$ cat src/rtl/target_locator_pkg.sv
// Shared sizing helpers and state type for the orange-target locator.
// Geometry defaults live here so the top and its users agree on them.
package target_locator_pkg;

    localparam int WIDTH_DEFAULT      = 320;
    localparam int HEIGHT_DEFAULT     = 240;
    localparam int MIN_PIXELS_DEFAULT = 16;

    typedef enum logic [1:0] {
        IDLE   = 2'd0,
        DIVIDE = 2'd1,
        DONE   = 2'd2
    } div_state_t;

    function automatic int count_width(input int w, input int h);
        return $clog2(w * h + 1);
    endfunction

    // Sized on the larger axis so neither coordinate sum can wrap.
    function automatic int sum_width(input int w, input int h);
        longint m;
        m = (w > h) ? longint'(w) : longint'(h);
        return $clog2(longint'(w) * longint'(h) * (m - 1) + 1);
    endfunction

endpackage

$ cat src/rtl/target_locator_divider.sv
// Restoring serial divider: one quotient bit per cycle, MSB first, W cycles.
// done is high during the final step, so quotient is complete on the following cycle.
module serial_divider #(
    parameter int W  = 8,
    parameter int DW = W,
    parameter int QW = W
) (
    input  logic          clk,
    input  logic          reset,
    input  logic          start,
    input  logic [W-1:0]  dividend,
    input  logic [DW-1:0] divisor,
    output logic          busy,
    output logic          done,
    output logic [QW-1:0] quotient
);

    localparam int CW = $clog2(W + 1);

    logic [W-1:0]  dvd;
    logic [W-1:0]  rem;
    logic [DW-1:0] dsr;
    logic [CW-1:0] steps;
    logic [W:0]    rem_shift;
    logic [W:0]    diff;

    // diff[W] is a valid sign bit because the partial remainder is always below 2*divisor.
    assign rem_shift = {rem, dvd[W-1]};
    assign diff      = rem_shift - (W+1)'(dsr);
    assign done      = busy && (steps == CW'(1));
    assign quotient  = dvd[QW-1:0];

    always_ff @(posedge clk) begin
        if (reset) begin
            busy  <= 1'b0;
            steps <= '0;
            dvd   <= '0;
            rem   <= '0;
            dsr   <= '0;
        end else if (start) begin
            busy  <= 1'b1;
            steps <= CW'(W);
            dvd   <= dividend;
            rem   <= '0;
            dsr   <= divisor;
        end else if (busy) begin
            rem   <= diff[W] ? rem_shift[W-1:0] : diff[W-1:0];
            dvd   <= {dvd[W-2:0], ~diff[W]};
            steps <= steps - 1'b1;
            if (steps == CW'(1)) begin
                busy <= 1'b0;
            end
        end
    end

endmodule

$ cat src/rtl/target_locator.sv
// Per-frame orange-pixel statistics and centroid for the overlay/servo controller.
//   state  | meaning
//   IDLE   | waiting for an end-of-frame snapshot
//   DIVIDE | both centroid quotients being produced, one bit per cycle
//   DONE   | loading the result record and pulsing result_valid
module target_locator
    import target_locator_pkg::*;
#(
    parameter int WIDTH      = WIDTH_DEFAULT,
    parameter int HEIGHT     = HEIGHT_DEFAULT,
    parameter int MIN_PIXELS = MIN_PIXELS_DEFAULT,
    parameter int X_W        = $clog2(WIDTH),
    parameter int Y_W        = $clog2(HEIGHT),
    parameter int CNT_W      = count_width(WIDTH, HEIGHT),
    parameter int SUM_W      = sum_width(WIDTH, HEIGHT)
) (
    input  logic             clk,
    input  logic             reset,
    input  logic             pix_valid,
    input  logic             pix_sop,
    input  logic             pix_eop,
    input  logic             is_orange,
    output logic             result_valid,
    output logic             target_found,
    output logic [X_W-1:0]   centroid_x,
    output logic [Y_W-1:0]   centroid_y,
    output logic [X_W-1:0]   bbox_x_min,
    output logic [X_W-1:0]   bbox_x_max,
    output logic [Y_W-1:0]   bbox_y_min,
    output logic [Y_W-1:0]   bbox_y_max,
    output logic [CNT_W-1:0] pixel_count,
    output logic             overrun
);

    localparam logic [X_W-1:0] X_LAST = X_W'(WIDTH - 1);
    localparam logic [Y_W-1:0] Y_LAST = Y_W'(HEIGHT - 1);

    typedef struct packed {
        logic [CNT_W-1:0] count;
        logic [SUM_W-1:0] sum_x;
        logic [SUM_W-1:0] sum_y;
        logic [X_W-1:0]   x_min;
        logic [X_W-1:0]   x_max;
        logic [Y_W-1:0]   y_min;
        logic [Y_W-1:0]   y_max;
    } accum_t;

    typedef struct packed {
        logic             found;
        logic [X_W-1:0]   cx;
        logic [Y_W-1:0]   cy;
        logic [X_W-1:0]   x_min;
        logic [X_W-1:0]   x_max;
        logic [Y_W-1:0]   y_min;
        logic [Y_W-1:0]   y_max;
        logic [CNT_W-1:0] count;
    } result_t;

    function automatic accum_t acc_clear();
        accum_t a;
        a       = '0;
        a.x_min = X_LAST;
        a.y_min = Y_LAST;
        return a;
    endfunction

    logic [X_W-1:0] x;
    logic [Y_W-1:0] y;
    logic [X_W-1:0] cur_x;
    logic [Y_W-1:0] cur_y;
    accum_t         acc;
    accum_t         acc_base;
    accum_t         acc_next;
    accum_t         snap;
    logic           snap_pend;
    logic           snap_found;
    div_state_t     state;
    result_t        res;
    result_t        res_next;
    logic           frame_end;
    logic           div_busy;
    logic           div_start;
    logic           x_busy;
    logic           y_busy;
    logic           x_done;
    logic           y_done;
    logic [X_W-1:0] x_quot;
    logic [Y_W-1:0] y_quot;

    // x/y hold the coordinate the next non-sop pixel will take.
    always_comb begin
        cur_x    = pix_sop ? '0 : x;
        cur_y    = pix_sop ? '0 : y;
        acc_base = pix_sop ? acc_clear() : acc;
        acc_next = acc_base;
        if (is_orange) begin
            acc_next.count = acc_base.count + 1'b1;
            acc_next.sum_x = acc_base.sum_x + SUM_W'(cur_x);
            acc_next.sum_y = acc_base.sum_y + SUM_W'(cur_y);
            if (cur_x < acc_base.x_min) acc_next.x_min = cur_x;
            if (cur_x > acc_base.x_max) acc_next.x_max = cur_x;
            if (cur_y < acc_base.y_min) acc_next.y_min = cur_y;
            if (cur_y > acc_base.y_max) acc_next.y_max = cur_y;
        end
    end

    always_ff @(posedge clk) begin
        if (reset) begin
            x   <= '0;
            y   <= '0;
            acc <= acc_clear();
        end else if (pix_valid) begin
            if (cur_x == X_LAST) begin
                x <= '0;
                y <= (cur_y == Y_LAST) ? cur_y : cur_y + 1'b1;
            end else begin
                x <= cur_x + 1'b1;
                y <= cur_y;
            end
            acc <= pix_eop ? acc_clear() : acc_next;
        end
    end

    assign frame_end  = pix_valid && pix_eop;
    assign div_busy   = (state != IDLE) || snap_pend || x_busy || y_busy;
    assign snap_found = snap.count >= CNT_W'(MIN_PIXELS);
    assign div_start  = (state == IDLE) && snap_pend && snap_found;

    always_comb begin
        res_next       = '0;
        res_next.count = snap.count;
        if (snap_found) begin
            res_next.found = 1'b1;
            res_next.cx    = x_quot;
            res_next.cy    = y_quot;
            res_next.x_min = snap.x_min;
            res_next.x_max = snap.x_max;
            res_next.y_min = snap.y_min;
            res_next.y_max = snap.y_max;
        end
    end

    always_ff @(posedge clk) begin
        if (reset) begin
            state        <= IDLE;
            snap         <= acc_clear();
            snap_pend    <= 1'b0;
            res          <= '0;
            result_valid <= 1'b0;
            overrun      <= 1'b0;
        end else begin
            result_valid <= 1'b0;
            overrun      <= frame_end && div_busy;
            if (frame_end && !div_busy) begin
                snap      <= acc_next;
                snap_pend <= 1'b1;
            end
            case (state)
                IDLE: begin
                    if (snap_pend) begin
                        snap_pend <= 1'b0;
                        state     <= snap_found ? DIVIDE : DONE;
                    end
                end
                DIVIDE: begin
                    if (x_done && y_done) state <= DONE;
                end
                DONE: begin
                    state        <= IDLE;
                    res          <= res_next;
                    result_valid <= 1'b1;
                end
                default: state <= IDLE;
            endcase
        end
    end

    serial_divider #(.W(SUM_W), .DW(CNT_W), .QW(X_W)) u_div_x (
        .clk      (clk),
        .reset    (reset),
        .start    (div_start),
        .dividend (snap.sum_x),
        .divisor  (snap.count),
        .busy     (x_busy),
        .done     (x_done),
        .quotient (x_quot)
    );

    serial_divider #(.W(SUM_W), .DW(CNT_W), .QW(Y_W)) u_div_y (
        .clk      (clk),
        .reset    (reset),
        .start    (div_start),
        .dividend (snap.sum_y),
        .divisor  (snap.count),
        .busy     (y_busy),
        .done     (y_done),
        .quotient (y_quot)
    );

    assign target_found = res.found;
    assign centroid_x   = res.cx;
    assign centroid_y   = res.cy;
    assign bbox_x_min   = res.x_min;
    assign bbox_x_max   = res.x_max;
    assign bbox_y_min   = res.y_min;
    assign bbox_y_max   = res.y_max;
    assign pixel_count  = res.count;

endmodule

$ cat config.mk
export PLATFORM = asap7
export DESIGN_NAME = target_locator
export DESIGN_NICKNAME = d
export VERILOG_FILES = /design/src/rtl/target_locator_pkg.sv /design/src/rtl/target_locator_divider.sv /design/src/rtl/target_locator.sv
export SDC_FILE = /design/constraint.sdc
export NUM_CORES = 1
export LEC_CHECK = 0
export ABC_AREA = 1
export BUFFER_PORTS_ARGS = -buffer_cell BUFx2_ASAP7_75t_R
export CORE_UTILIZATION = 55
export CORNER = TC
export DETAILED_ROUTE_END_ITERATION = 10
export PLACE_DENSITY = 0.84
export SLEW_MARGIN = 10
export SYNTH_ARGS = -nofsm -noshare
export SYNTH_HDL_FRONTEND = slang
export SYNTH_HIERARCHICAL = 1
export SYNTH_MINIMUM_KEEP_SIZE = 0
export SYNTH_SLANG_ARGS = --single-unit
$ cat constraint.sdc
# times in ps, capacitances in fF
create_clock -name clk -period 718 [get_ports clk]
set_input_delay 35.9 -clock clk [delete_from_list [all_inputs] [get_ports clk]]
set_output_delay 35.9 -clock clk [all_outputs]
set_load 3 [all_outputs]
$ cat asap7_excerpts/config.mk
# Some lines of asap7/config.mk
# A value set with ?= is a default, which the design's own settings replace.
export DONT_USE_CELLS          = *x1p*_ASAP7* *xp*_ASAP7*
export DONT_USE_CELLS          += SDF* ICG*
export IO_PLACER_H             ?= M4
export IO_PLACER_V             ?= M5
export PLACE_DENSITY ?= 0.60
export MIN_ROUTING_LAYER       ?= M2
export MIN_CLK_ROUTING_LAYER   ?= M4
export MAX_ROUTING_LAYER       ?= M7
$ cat asap7_excerpts/tech.lef
# Some lines of asap7/lef/asap7_tech_1x_201209.lef
LAYER M1
  TYPE ROUTING ;
  DIRECTION VERTICAL ;
  PITCH 0.036 ;
  WIDTH 0.018 ;
END M1
LAYER M2
  TYPE ROUTING ;
  DIRECTION HORIZONTAL ;
  WIDTH 0.018 ;
  PITCH 0.045 0.036 ;
END M2
LAYER M3
  TYPE ROUTING ;
  DIRECTION VERTICAL ;
  PITCH 0.036 ;
  WIDTH 0.018 ;
END M3
LAYER M4
  TYPE ROUTING ;
  DIRECTION HORIZONTAL ;
  PITCH 0.048 ;
  WIDTH 0.024 ;
END M4
LAYER M5
  TYPE ROUTING ;
  DIRECTION VERTICAL ;
  PITCH 0.048 ;
  WIDTH 0.024 ;
END M5
LAYER M6
  TYPE ROUTING ;
  DIRECTION HORIZONTAL ;
  PITCH 0.064 ;
  WIDTH 0.032 ;
END M6
LAYER M7
  TYPE ROUTING ;
  DIRECTION VERTICAL ;
  PITCH 0.064 ;
  WIDTH 0.032 ;
  TYPE ROUTING ;
  DIRECTION VERTICAL ;
END M7
# Some lines of asap7/lef/asap7sc7p5t_28_R_1x_220121a.lef
SITE asap7sc7p5t
  CLASS CORE ;
  SIZE 0.054 BY 0.270 ;
END asap7sc7p5t
$ cat asap7_excerpts/setRC.tcl
# Some lines of asap7/setRC.tcl
# kohm/um and fF/um, for estimates until the routed wires are extracted.
set_layer_rc -layer M2 -resistance 4.62311E-02 -capacitance 1.84542E-01
set_layer_rc -layer M3 -resistance 3.63251E-02 -capacitance 1.53955E-01
set_layer_rc -layer M4 -resistance 2.03083E-02 -capacitance 1.89434E-01
set_layer_rc -layer M5 -resistance 1.93005E-02 -capacitance 1.71593E-01
set_layer_rc -layer M6 -resistance 1.18619E-02 -capacitance 1.76146E-01
set_layer_rc -layer M7 -resistance 1.25311E-02 -capacitance 1.47030E-01
set_wire_rc -signal -resistance 3.23151E-02 -capacitance 1.73323E-01
set_wire_rc -clock -resistance 5.13971E-02 -capacitance 1.44549E-01
$ cat asap7_excerpts/cells.lib
/* Excerpt of the cell library that the flow read, with its values unchanged. Cells: for some kinds
   of gate, the type with the most total area after synthesis of run 1. Some cells of the worst
   setup path after layout of run 1 are included. Some of that path's arcs have their delay table,
   with only the index points near the path's slews and loads. Where several tables fit an arc's
   edges, the slowest sets its delay; tables that set no delay on this path are left out. Further
   tables are examples, with their first few index points only. All files have the units and
   conditions of the first. Other cells, attributes and tables are omitted. */
/* asap7/lib/NLDM/asap7sc7p5t_AO_RVT_TT_nldm_211120.lib.gz */
library (asap7sc7p5t_AO_RVT_TT_nldm_211120) {
  delay_model : table_lookup;
  capacitive_load_unit (1,ff);
  leakage_power_unit : "1pW";
  time_unit : "1ps";
  voltage_unit : "1V";
  nom_temperature : 25;
  nom_voltage : 0.7;
  operating_conditions (PVT_0P7V_25C) {
    process : 1;
    temperature : 25;
    voltage : 0.7;
  }
  power_lut_template (power_template_7x7_x1) {
    variable_1 : input_transition_time;
    variable_2 : total_output_net_capacitance;
  }
  cell (AOI21x1_ASAP7_75t_R) {
    area : 0.11664;
    leakage_power () {
      value : 126.959;
    }
    pin (Y) {
      direction : output;
      function : "(!A1 * !B) + (!A2 * !B)";
      internal_power () {
        related_pin : "B";
        when : "(!A1 * !A2)";
        rise_power (power_template_7x7_x1) {
          index_1 ("5, 10, 20");
          index_2 ("0.36, 0.72");
          values ( \
            "0.253657, 0.257604", \
            "0.247912, 0.252821", \
            "0.24765, 0.247589" \
          );
        }
      }
    }
    pin (A1) {
      direction : input;
      capacitance : 1.11252;
    }
    pin (A2) {
      direction : input;
      capacitance : 0.963289;
    }
    pin (B) {
      direction : input;
      capacitance : 1.13437;
    }
  }
}
/* asap7/lib/NLDM/asap7sc7p5t_INVBUF_RVT_TT_nldm_220122.lib.gz */
library (asap7sc7p5t_INVBUF_RVT_TT_nldm_211120) {
  lu_table_template (delay_template_7x7_x1) {
    variable_1 : input_net_transition;
    variable_2 : total_output_net_capacitance;
  }
  cell (INVx2_ASAP7_75t_R) {
    area : 0.05832;
    pin (Y) {
      direction : output;
      function : "!A";
      timing () {
        related_pin : "A";
        timing_sense : negative_unate;
        timing_type : combinational;
        cell_fall (delay_template_7x7_x1) {
          index_1 ("20, 40, 80");
          index_2 ("11.52, 23.04");
          values ( \
            "27.4291, 46.1422", \
            "34.7631, 53.3924", \
            "46.77, 67.9027" \
          );
        }
      }
    }
    pin (A) {
      direction : input;
      capacitance : 1.19281;
    }
  }
  cell (INVx4_ASAP7_75t_R) {
    area : 0.08748;
    pin (Y) {
      direction : output;
      function : "!A";
      timing () {
        related_pin : "A";
        timing_sense : negative_unate;
        timing_type : combinational;
        cell_rise (delay_template_7x7_x1) {
          index_1 ("10, 20, 40, 80");
          index_2 ("23.04, 46.08, 92.16");
          values ( \
            "28.6026, 51.5135, 97.305", \
            "32.5006, 55.386, 101.008", \
            "40.0879, 62.8896, 108.81", \
            "54.0581, 77.8081, 123.72" \
          );
        }
      }
    }
    pin (A) {
      direction : input;
      capacitance : 2.33645;
    }
  }
}
/* asap7/lib/NLDM/asap7sc7p5t_OA_RVT_TT_nldm_211120.lib.gz */
library (asap7sc7p5t_OA_RVT_TT_nldm_211120) {
  lu_table_template (delay_template_7x7_x1) {
    variable_1 : input_net_transition;
    variable_2 : total_output_net_capacitance;
  }
  cell (OA21x2_ASAP7_75t_R) {
    area : 0.10206;
    pin (Y) {
      direction : output;
      function : "(A1 * B) + (A2 * B)";
      timing () {
        related_pin : "B";
        timing_sense : positive_unate;
        timing_type : combinational;
        when : "(A1 * !A2)";
        cell_rise (delay_template_7x7_x1) {
          index_1 ("10, 20");
          index_2 ("1.44, 2.88");
          values ( \
            "22.9436, 26.6196", \
            "25.2324, 28.9025" \
          );
        }
      }
    }
    pin (A1) {
      direction : input;
      capacitance : 0.554684;
    }
    pin (A2) {
      direction : input;
      capacitance : 0.584891;
    }
    pin (B) {
      direction : input;
      capacitance : 0.572654;
    }
  }
}
/* asap7/lib/NLDM/asap7sc7p5t_SEQ_RVT_TT_nldm_220123.lib */
library (asap7sc7p5t_SEQ_RVT_TT_nldm_220123) {
  lu_table_template (delay_template_7x7) {
    variable_1 : input_net_transition;
    variable_2 : total_output_net_capacitance;
  }
  power_lut_template (passive_power_template_7x1) {
    variable_1 : input_transition_time;
  }
  cell (DFFHQNx1_ASAP7_75t_R) {
    area : 0.2916;
    leakage_power () {
      value : 229.737;
    }
    pin (QN) {
      direction : output;
      function : "IQN";
      timing () {
        related_pin : "CLK";
        timing_sense : non_unate;
        timing_type : rising_edge;
        cell_rise (delay_template_7x7) {
          index_1 ("20, 40");
          index_2 ("0.72, 1.44, 2.88");
          values ( \
            "51.8696, 56.7494, 64.6866", \
            "57.2704, 62.1524, 70.0953" \
          );
        }
      }
    }
    pin (CLK) {
      direction : input;
      capacitance : 0.474736;
      internal_power () {
        when : "(!D * !QN)";
        fall_power (passive_power_template_7x1) {
          index_1 ("5, 10");
          values ( \
            "0.573837, 0.570405" \
          );
        }
      }
    }
    pin (D) {
      direction : input;
      capacitance : 0.558822;
    }
    ff (IQN,IQNN) {
      clocked_on : "CLK";
      next_state : "!D";
    }
  }
}
/* asap7/lib/NLDM/asap7sc7p5t_SIMPLE_RVT_TT_nldm_211120.lib.gz */
library (asap7sc7p5t_SIMPLE_RVT_TT_nldm_211120) {
  lu_table_template (delay_template_7x7_x1) {
    variable_1 : input_net_transition;
    variable_2 : total_output_net_capacitance;
  }
  cell (NAND2x1_ASAP7_75t_R) {
    area : 0.08748;
    leakage_power () {
      value : 91.2355;
    }
    pin (Y) {
      direction : output;
      function : "(!A) + (!B)";
    }
    pin (A) {
      direction : input;
      capacitance : 0.990183;
    }
    pin (B) {
      direction : input;
      capacitance : 0.990331;
    }
  }
  cell (OR3x1_ASAP7_75t_R) {
    area : 0.08748;
    pin (Y) {
      direction : output;
      function : "(A) + (B) + (C)";
      timing () {
        related_pin : "A";
        timing_sense : positive_unate;
        timing_type : combinational;
        cell_fall (delay_template_7x7_x1) {
          index_1 ("20, 40");
          index_2 ("2.88, 5.76");
          values ( \
            "39.1567, 49.4658", \
            "44.7739, 55.0552" \
          );
        }
      }
      timing () {
        related_pin : "B";
        timing_sense : positive_unate;
        timing_type : combinational;
        cell_fall (delay_template_7x7_x1) {
          index_1 ("80, 160");
          index_2 ("2.88, 5.76");
          values ( \
            "52.2006, 62.8343", \
            "62.7755, 73.5906" \
          );
        }
      }
    }
    pin (A) {
      direction : input;
      capacitance : 0.591509;
    }
    pin (B) {
      direction : input;
      capacitance : 0.553062;
    }
    pin (C) {
      direction : input;
      capacitance : 0.553348;
    }
  }
}
-- Word level (Yosys, flattened, before mapping)
Index checks and enable logic that the tools add are counted.
- eq/ne operators: 8
- mux-type cells: 37
- $lt $le $gt $ge: 5
- reduce and logical (&&, ||, !) cells: 18
- add/subtract/negate cells: 9
- bitwise logic cells: 2
- operators by type and width (operator ; number):
    101-bit two-way mux ; 3
    25-bit two-way mux ; 6
    52-bit two-way mux ; 1
    26-bit by 17-bit subtractor with 26-bit output ; 2
    8-bit two-way mux ; 5
    9-bit two-way mux ; 4
    25-bit by 8-bit adder with 25-bit output ; 1
    25-bit by 9-bit adder with 25-bit output ; 1
    5-bit two-way mux ; 4
    17-bit by 1-bit adder with 17-bit output, second input constant ; 1
    17-bit by 5-bit greater-or-equal comparator with 1-bit output, second input constant ; 1
    5-bit by 1-bit equality test with 1-bit output, second input constant ; 2
    1-bit two-way mux ; 10
    5-bit by 1-bit subtractor with 5-bit output, second input constant ; 2
    9-bit by 1-bit adder with 9-bit output, second input constant ; 1
    9-bit equality test, second input constant ; 1
    9-bit greater-than comparator ; 1
    9-bit less-than comparator ; 1
    8-bit by 1-bit adder with 8-bit output, second input constant ; 1
    8-bit equality test, second input constant ; 1
    8-bit greater-than comparator ; 1
    1-bit logical AND ; 8
    8-bit less-than comparator ; 1
    2-bit two-way mux ; 3
    other kinds (11) ; 17
- register bits after elaboration: 422
- output and inout port bits: 71
- bits of input ports: 6
- logic and storage cells: 118

-- Longest topological paths before layout
Gate-level depths: netlist of run 1.
- depth after elaboration: 9
- mapped depth: 14
- mapped depth without buffers: 13

-- Hierarchy
The synthesis of run 1 kept the hierarchy.
- by module, submodules not included (module ; instances ; cells an instance ; seq. area each (sq um) ; area an instance (sq um)):
    target_locator ; 1 ; 2177 ; 85.439 ; 260.166
    serial_divider at u_div_x ; 1 ; 684 ; 21.287 ; 79.505
    serial_divider at u_div_y ; 1 ; 637 ; 21.287 ; 75.991

-- Least setup slack after synthesis of run 1
No wires, ideal clock.
- path type: flip-flop to flip-flop
- start point: register u_div_y.busy
- end point: register snap (netlist bit res_next[14])
- cell stages (with the launch flop): 10
- setup slack: 366.3 ps
- buffers on the path: 4
- arrival: 343.5 ps
- period minus slack after synthesis: 351.7 ps
- setup time: 8.2 ps
- data required time: 709.8 ps
- cells stage by stage: DFFHQNx1 -> INVx1 -> BUFx2 -> OR3x1 -> OR3x1 -> INVx1 -> BUFx2 -> BUFx2 -> BUFx2 -> AOI21x1
- cells in the longest elaborated chain, start to end: 3
- ends and longest elaborated chain (item ; line ; RTL):
    from (decl) ; target_locator_divider.sv:13 ; output logic busy,
    from (signal assigned) ; target_locator_divider.sv:35 ; busy <= 1'b0;
    from (signal assigned) ; target_locator_divider.sv:41 ; busy <= 1'b1;
    from (signal assigned) ; target_locator_divider.sv:51 ; busy <= 1'b0;
    1-bit logical OR ; target_locator.sv:125 ; assign div_busy = (state != IDLE) || snap_pend || x_busy || y_busy;
    1-bit logical NOT ; target_locator.sv:154 ; if (frame_end && !div_busy) begin
    1-bit logical AND ; target_locator.sv:154 ;
    to (signal assigned) ; target_locator.sv:146 ; snap <= acc_clear();
    to (signal assigned) ; target_locator.sv:155 ; snap <= acc_next;
    to (decl) ; target_locator.sv:74 ; accum_t snap;
Every way passes these cells.
A chain may end at the register's enable or synchronous reset.

-- Final worst setup path of run 1
- start point: register u_div_x.busy
- end point: register snap (netlist bit res_next[10])
- cells in the longest elaborated chain, start to end: 4
- ends and longest elaborated chain (item ; line):
    from (decl) ; target_locator_divider.sv:13
    from (signal assigned) ; target_locator_divider.sv:35
    from (signal assigned) ; target_locator_divider.sv:41
    from (signal assigned) ; target_locator_divider.sv:51
    1-bit logical OR (2 in a row) ; target_locator.sv:125
    1-bit logical NOT ; target_locator.sv:154
    1-bit logical AND ; target_locator.sv:154
Every way passes these cells.

-- Use of the excerpt's cells after synthesis of run 1
- cells by type (cell type ; number ; total area (sq um)):
    DFFHQNx1 ; 439 ; 128.012
    AOI21x1 ; 309 ; 36.042
    NAND2x1 ; 331 ; 28.956
    OA21x2 ; 189 ; 19.289
    OR3x1 ; 16 ; 1.400
    INVx2 ; 12 ; 0.700
    types not in the excerpt (39) ; 2202 ; 201.262
    all cells ; 3498 ; 415.661

-- Slew, load and delay along the final worst setup path of run 1
Loads are pin plus wire capacitance. Wire resistance can move a delay away from a plain table lookup.
- path type: flip-flop to flip-flop
- launch clock arrival: 98.8 ps
- arc by arc (cell type ; timing arc ; edge in and out ; input wire delay (ps) ; slew at the input (ps) ; load capacitance (fF) ; cell delay (ps) ; arrival at the output (ps)):
    DFFHQNx1 ; CLK -> QN ; rise -> rise ; 0.0 ; 20.5 ; 1.91 ; 59.4 ; 158.2
    INVx2 ; A -> Y ; rise -> fall ; 0.1 ; 29.1 ; 22.51 ; 45.8 ; 204.1
    OR3x1 ; B -> Y ; fall -> fall ; 5.1 ; 87.6 ; 4.22 ; 57.3 ; 266.4
    OR3x1 ; A -> Y ; fall -> fall ; 2.2 ; 39.6 ; 3.60 ; 47.1 ; 315.8
    INVx4 ; A -> Y ; fall -> rise ; 0.2 ; 33.2 ; 73.09 ; 52.8 ; 368.8
    OA21x2 ; A1 -> Y ; rise -> rise ; 74.3 ; 282.6 ; 0.83 ; 57.9 ; 501.0
    OA21x2 ; B -> Y ; rise -> rise ; 0.1 ; 16.9 ; 0.64 ; 22.5 ; 523.5
- arrival: 523.6 ps
- data required time: 801.3 ps
- setup slack: 277.8 ps

==> flow_metrics.py, run 1 <==
metrics = {
    "status": {
        "status": "finished, final reports clean",
    },
    "clocking": {
        "numClockSinks": 439,
        "clk_latency_ps": 100,
        "cts.clk_slew.worst_paths_ps": 21,
        "cts.path.max_buffers": 3,
        "htree_levels": 1,
        "root_buffer": "BUFx8",
        "tritoncts": "built",
        "cts_buffers": 24,
    },
    "global_routing": {
        "grt_pass1_wl_um": 12700,
        "grt_pass1_vias": 25600,
        "overflow": 0,
        "grt_max_degree": 103,
        "grt_usage_pct": 11.0,
    },
    "yosys": {
        "synth_nets": 3506,
        "yosysTopAreaCellShare_pct": 30.8,
        "synth_top_cell_by_area": "DFFHQNx1",
        "synth_ff_type": "DFFHQNx1",
        "ys_top_cells_by_area": "DFFHQNx1, AOI21x1, NAND2x1",
        "synth.distinct_cells": 45,
        "ys_seq_elements": 439,
        "synthCells": 3498,
        "ys_seq_area_share_pct": 30.8,
        "synth_area_um2": 416,
        "ys_warn_count": 34,
        "async_reset_ff_share_pct": 0,
        "syn_avg_cell_area_um2": 0.119,
    },
    "placed_design": {
        "dp_slack_ps": 197,
        "io_buffer_count": 76,
        "place.gp.congestion": 0.587,
        "dpl.hpwl_um": 5750,
    },
    "die": {
        "die_h_um": 29.5,
        "io_pins": 77,
        "core_area_um2": 748,
        "num_rows": 101,
        "die_w_um": 29.5,
        "start_util_pct": 55.6,
        "die_area_um2": 870,
    },
    "power": {
        "vdd_drop_max_mv": 7.56,
        "p_int_mw": 1.50,
        "p_leak_nw": 400,
        "powerDensity_nw_per_um2": 5620,
        "combinationalPowerShare_pct": 40.4,
        "seqPwrFrac_pct": 35.2,
        "p_switching_mw": 0.900,
        "pwr-share-clk_pct": 24.4,
        "switching_share_pct": 37.6,
    },
    "worst_hold_path": {
        "hp-class": "in2reg",
    },
    "worst_setup_path": {
        "path_buf_inv": 2,
        "crit_slowest_cell": "DFFHQNx1",
        "cp_max_fo": 69,
        "path_cells": "INVx2 > OR3x1 > OR3x1 > INVx4 > OA21x2 > OA21x2",
        "cp.required_ps": 801,
        "cp-end-kind": "flop",
        "max_stage_delay_ps": 59,
        "cp-start-kind": "flop",
        "critPathKind": "reg2reg",
        "crit_family": "simple AND/OR/NAND/NOR gates",
        "critical_path_arrival_ps": 524,
    },
    "timing": {
        "post-route-period-util_pct": 61.3,
        "final_hold_viol_count": 0,
        "worst_slack_ps": 278,
        "final.setup.tns_ps": 0,
        "setup-violations-final": 0,
        "fmax_mhz": 2270,
        "final_max_slew_viol_count": 0,
        "rsz0062_at_grt": "false",
        "slew_headroom_pct": 11.6,
        "period_minus_slack_ps": 440,
        "tightestPinTransition_ps": 283,
        "fin_worst_skew_ps": 12.5,
    },
    "drt": {
        "drt_wl_total_um": 8020,
        "routed_via_density": 7.55,
        "vias": 28000,
        "avgRoutedWirePerCell_um": 2.17,
        "firstDrtPassIters": 4,
        "antenna_left": 0,
        "route.detailed.drc": 0,
        "detail_route.iter0.violations": 459,
    },
    "finish": {
        "layout_common_cells": "INVx1, DFFHQNx1, NAND2x1",
        "mostFrequentLayoutCell": "INVx1",
        "nets": 3442,
        "area_growth_pct": 2.61,
        "n_antenna_cell": 0,
        "drive_gt1_share_pct": 25.2,
    },
    "flow_run": {
        "drv_cap": 0,
    },
}
==> cells in the mapped netlist (35+ instances only) <==
| library cell | instances |
|---|---|
| AO21x1 | 194 |
| NOR3x1 | 35 |
| DFFHQNx1 | 439 |
| XNOR2x2 | 45 |
| NOR2x1 | 280 |
| AOI21x1 | 309 |
| AO22x1 | 96 |
| OA211x2 | 46 |
| AND3x1 | 47 |
| OA21x2 | 189 |
| NAND2x1 | 331 |
| OR2x2 | 37 |
| AND2x2 | 257 |
| OAI21x1 | 192 |
| BUFx2 | 156 |
| INVx1 | 533 |
| XOR2x2 | 84 |
==> area by class of cell <==
class / instances / area [µm²]
flip-flops and latches: 439 / 128
fillers: 3695 / 322
clock buffers: 36 / 10.3
clock inverters: 8 / 1.34
multi-input cells: 2321 / 247
well taps: 253 / 7.38
inverters: 546 / 24.2
repair buffers: 102 / 8.11
==> path summary, 6_finish.rpt <==
path                                  from                            end  slack, ps  cells after the start
max                u_div_x/busy$_SDFF_PP0_      res_next[10]$_SDFFE_PP0P_        278                      6
min                                  reset  u_div_x/steps[3]$_SDFFE_PP0P_          1                      3
max reg2reg        u_div_x/busy$_SDFF_PP0_      res_next[10]$_SDFFE_PP0P_        278                      6
min reg2reg  u_div_y/steps[3]$_SDFFE_PP0P_  u_div_y/steps[3]$_SDFFE_PP0P_         66                      2
==> cell families after synthesis <==
logic type	count (synthesis)	synth area share, %
AND/OR/NAND/NOR	1110	25.4
AO/OA/AOI/OAI	1073	28.7
buffers and inverters	738	9.74
flip-flops	439	30.8
XOR/XNOR	135	5.23
adder cells (fa/ha/maj)	3	0.130
==> metal layers <==
layer,wire [µm],global-route usage [%],vias up
M1,-,-,11100
M2,2950,25.4,15400
M3,4260,24.6,1328
M4,649,1.61,158
M5,162,1.28,4
M6,6,0,0
M7,0,0,-
==> repair_timing <==
action | 4_1_cts | 5_1_grt
setup buffers | 0 | 0
hold buffers | 4 | 0
gates resized for setup | 0 | 0
hold endpoints to repair | 10 | 0
==> worst reg2reg max path, stage delays in order, from the launching register on <==
cell,delay (ps)
DFFHQNx1,59
INVx2,46
OR3x1,62
OR3x1,49
INVx4,53
OA21x2,132
OA21x2,23
==> power by group through the flow <==
stage	combinational [mW]	sequential (mW)	clock, mW
2_1_floorplan	0.937	0.863	0
3_3_place_gp	0.959	0.869	0
3_5_place_dp	0.965	0.870	0
6_report	0.968	0.843	0.585
4_1_cts	0.968	0.844	0.587
5_1_grt	1.01	0.844	0.608
==> flip-flops by register name (all words and copies together) (netlist names), 9 cells and up <==
register	flops
acc	101
snap	84
u_div_x/dvd	25
u_div_x/rem	25
u_div_y/dvd	25
u_div_y/rem	25
pixel_count	17
res_next	17
u_div_x/dsr	17
u_div_y/dsr	17
bbox_x_max	9
bbox_x_min	9
centroid_x	9
x	9
==> stage by stage <==
step           total power [mW]  cells  instance area [µm²]  util [%]  hold slack [ps]
4_1_cts                    2.40   3705                  427      57.0             3.66
3_5_place_dp               1.83   3657                  415      55.4             64.8
5_1_grt                    2.47   3705                  427      57.0             1.39
3_3_place_gp               1.83   3657                  415      55.4             65.0
2_1_floorplan              1.80   3498                  416         -             30.6
6_report                   2.40   3705                  427      57.0             1.05
(Power assumes the default switching activity.)
==> run 2, diff against run 1 <==
--- a/config.mk
+++ b/config.mk
@@ -10,7 +10,7 @@
 export CORE_UTILIZATION = 55
 export CORNER = TC
 export DETAILED_ROUTE_END_ITERATION = 10
-export PLACE_DENSITY = 0.84
+export PLACE_DENSITY = 0.87
 export SLEW_MARGIN = 10
 export SYNTH_ARGS = -nofsm -noshare
 export SYNTH_HDL_FRONTEND = slang
==> constraint.sdc (replaced) <==
# times in ps, capacitances in fF
create_clock -name clk -period 370 [get_ports clk]
set_input_delay 18.5 -clock clk [delete_from_list [all_inputs] [get_ports clk]]
set_output_delay 18.5 -clock clk [all_outputs]
set_load 3 [all_outputs]
==> run 2 against run 1 <==
  * Clock power grew 83%
  * Register-to-register slack lost 270 ps
  * Routed wire length grew 1.1%
  * Clock skew shrank 0.89 ps
  * First-iteration DRC count grew 8.5%
  * Worst setup slack lost 270 ps
  * Worst hold slack gained 4.9 ps
  * Critical path depth grew 1
==> flow_metrics.py, run 2 (same netlist as run 1, synthesis figures left out) <==
metrics = {
    "placed_design": {
        "io_buffer_count": 76,
        "placedCellCount": 3788,
        "place_area_um2": 427,
        "dpl.hpwl_um": 6080,
        "place.gp.congestion": 0.583,
    },
    "status": {
        "status": "finished, final reports clean",
    },
    "power": {
        "vdd_drop_max_mv": 18.5,
        "p_int_mw": 2.93,
        "switching_share_pct": 37.6,
        "combinationalPowerShare_pct": 42.6,
        "power_mw": 4.70,
        "p_switching_mw": 1.77,
        "pwr-share-clk_pct": 22.7,
        "p_leak_nw": 428,
        "seqPwrFrac_pct": 34.7,
        "powerDensity_nw_per_um2": 10600,
    },
    "clocking": {
        "cts_buffers": 24,
        "cts.clk_slew.worst_paths_ps": 20,
        "clk_latency_ps": 99,
        "cts.path.max_buffers": 3,
        "root_buffer": "BUFx8",
        "htree_levels": 1,
        "numClockSinks": 439,
        "tritoncts": "built",
    },
    "timing": {
        "fmax_mhz": 2750,
        "slew_headroom_pct": 37.6,
        "fin_worst_skew_ps": 11.6,
        "post-route-period-util_pct": 98.4,
        "final.setup.tns_ps": 0,
        "final_hold_viol_count": 0,
        "setup-violations-final": 0,
        "period_minus_slack_ps": 364,
        "tightestPinTransition_ps": 200,
        "rsz0062_at_grt": "true",
        "final_max_slew_viol_count": 0,
    },
    "worst_hold_path": {
        "whs_path_depth": 4,
        "min_to": "x[4]$_SDFFE_PP0P_",
        "hp-class": "in2reg",
        "hold_start": "pix_valid",
    },
    "finish": {
        "utilization_pct": 59.0,
        "reg.largest.list": "acc x101, snap x84",
        "finish.instance_area_um2": 442,
        "multi_input_area_um2": 247,
        "nets": 3605,
        "regMostFlops": "acc",
        "num-fill-cells": 3543,
        "n_antenna_cell": 0,
        "fin_cells": 3866,
        "drive_gt1_share_pct": 28.8,
        "layout_common_cells": "INVx1, DFFHQNx1, NAND2x1",
        "largest_reg_flops": 101,
        "mostFrequentLayoutCell": "INVx1",
        "area_growth_pct": 6.22,
        "ff_latch_area_um2": 128,
    },
    "die": {
        "die_h_um": 29.5,
        "io_pins": 77,
        "die_area_um2": 870,
        "num_rows": 101,
        "start_util_pct": 55.6,
        "core_area_um2": 748,
        "die_w_um": 29.5,
    },
    "flow_run": {
        "drv_cap": 0,
    },
    "worst_setup_path": {
        "ff2ff_path_depth": 7,
        "r2r-start": "state[1]$_SDFFE_PP0P_",
        "cp_max_fo": 70,
        "rr_endpoint": "snap[18]$_SDFFE_PP0P_",
        "ff2ff_setup_slack_ps": 6,
        "critical_path_arrival_ps": 446,
        "cp-end-kind": "flop",
        "critPathKind": "reg2reg",
        "cp.required_ps": 452,
        "cp-start-kind": "flop",
    },
    "global_routing": {
        "overflow": 0,
        "grt_max_degree": 88,
        "grt_usage_pct": 11.0,
        "grt_pass1_wl_um": 12800,
        "grt_pass1_vias": 26100,
    },
    "drt": {
        "avgRoutedWirePerCell_um": 2.10,
        "dr_wl_m3_um": 4350,
        "drt_wl_total_um": 8110,
        "vias": 28500,
        "detail_route.iter0.violations": 498,
        "antenna_left": 0,
        "m4_length_um": 687,
        "routed_via_density": 7.38,
        "wl_m2_um": 2930,
        "route.detailed.drc": 0,
        "firstDrtPassIters": 4,
    },
}
[run 2: changes by cell type in the layout (fill, tap and decap cells not counted), sizes merged]
cell	delta
CKINVDC	+1
XOR2	+1
INV	-2
BUF	+161
[run 2: worst max path at each step]
stage	startpoint	endpoint	slack, ps	cells after the start
4_1_cts	u_div_x/rem[15]$_SDFFE_PP0P_	u_div_x/dvd[0]$_SDFFE_PP0P_	4	10
6_report	state[1]$_SDFFE_PP0P_	snap[18]$_SDFFE_PP0P_	6	7
3_3_place_gp	pix_sop	acc[96]$_SDFFE_PP0P_	2	12
2_1_floorplan	u_div_y/busy$_SDFF_PP0_	res_next[14]$_SDFFE_PP0P_	18	9
5_1_grt	u_div_x/dsr[12]$_SDFFE_PP0P_	u_div_x/rem[19]$_SDFFE_PP0P_	-2	11
3_5_place_dp	pix_sop	acc[96]$_SDFFE_PP0P_	-3	12
[run 2: final cells by class]
type | count | share of cell area, %
tap | 253 | 1.67
sequential | 439 | 29.0
multi-input combinational | 2322 | 56.0
clock buffer | 35 | 2.16
clock inverter | 7 | 0.310
inverter | 546 | 5.51
timing repair buffer | 264 | 5.32
[run 2: through the flow]
step | setup WS [ps] | hold slack (ps)
2_1_floorplan | 18.3 | 13.2
3_3_place_gp | 2.06 | 64.4
3_5_place_dp | -2.73 | 65.4
4_1_cts | 4.20 | 1.13
5_1_grt | -2.46 | 2.44
6_report | 5.76 | 5.93
[run 2: power by group through the flow]
stage	Clock [mW]	Combinational [mW]	Sequential (mW)
6_report	1.07	2.00	1.63
5_1_grt	1.11	2.09	1.63
4_1_cts	1.07	1.97	1.63
3_5_place_dp	0	1.96	1.68
3_3_place_gp	0	1.94	1.68
2_1_floorplan	0	1.82	1.67
[run 2: worst max-delay path: stages, from the launching register on]
cell,delay [ps]
DFFHQNx1,71
AND3x1,33
INVx1,11
OR3x1,38
OR3x1,48
BUFx6f,42
AO21x1,49
AOI21x1,14
[run 2: layer usage]
metal	vias up	GRT usage, %	share of wire (%)
M1	11400	-	-
M7	-	0	0
M2	15500	25.4	36
M4	131	1.37	8.5
M5	4	1.09	1.7
M6	0	0	0.025
M3	1434	25.1	54
[run 2: timing repair]
action | in CTS | in global routing
hold endpoints to repair | 22 | 0
setup buffers | 0 | 25
hold buffers | 10 | 0
resized for setup | 0 | 10
endpoints found under the setup margin | 0 | 46
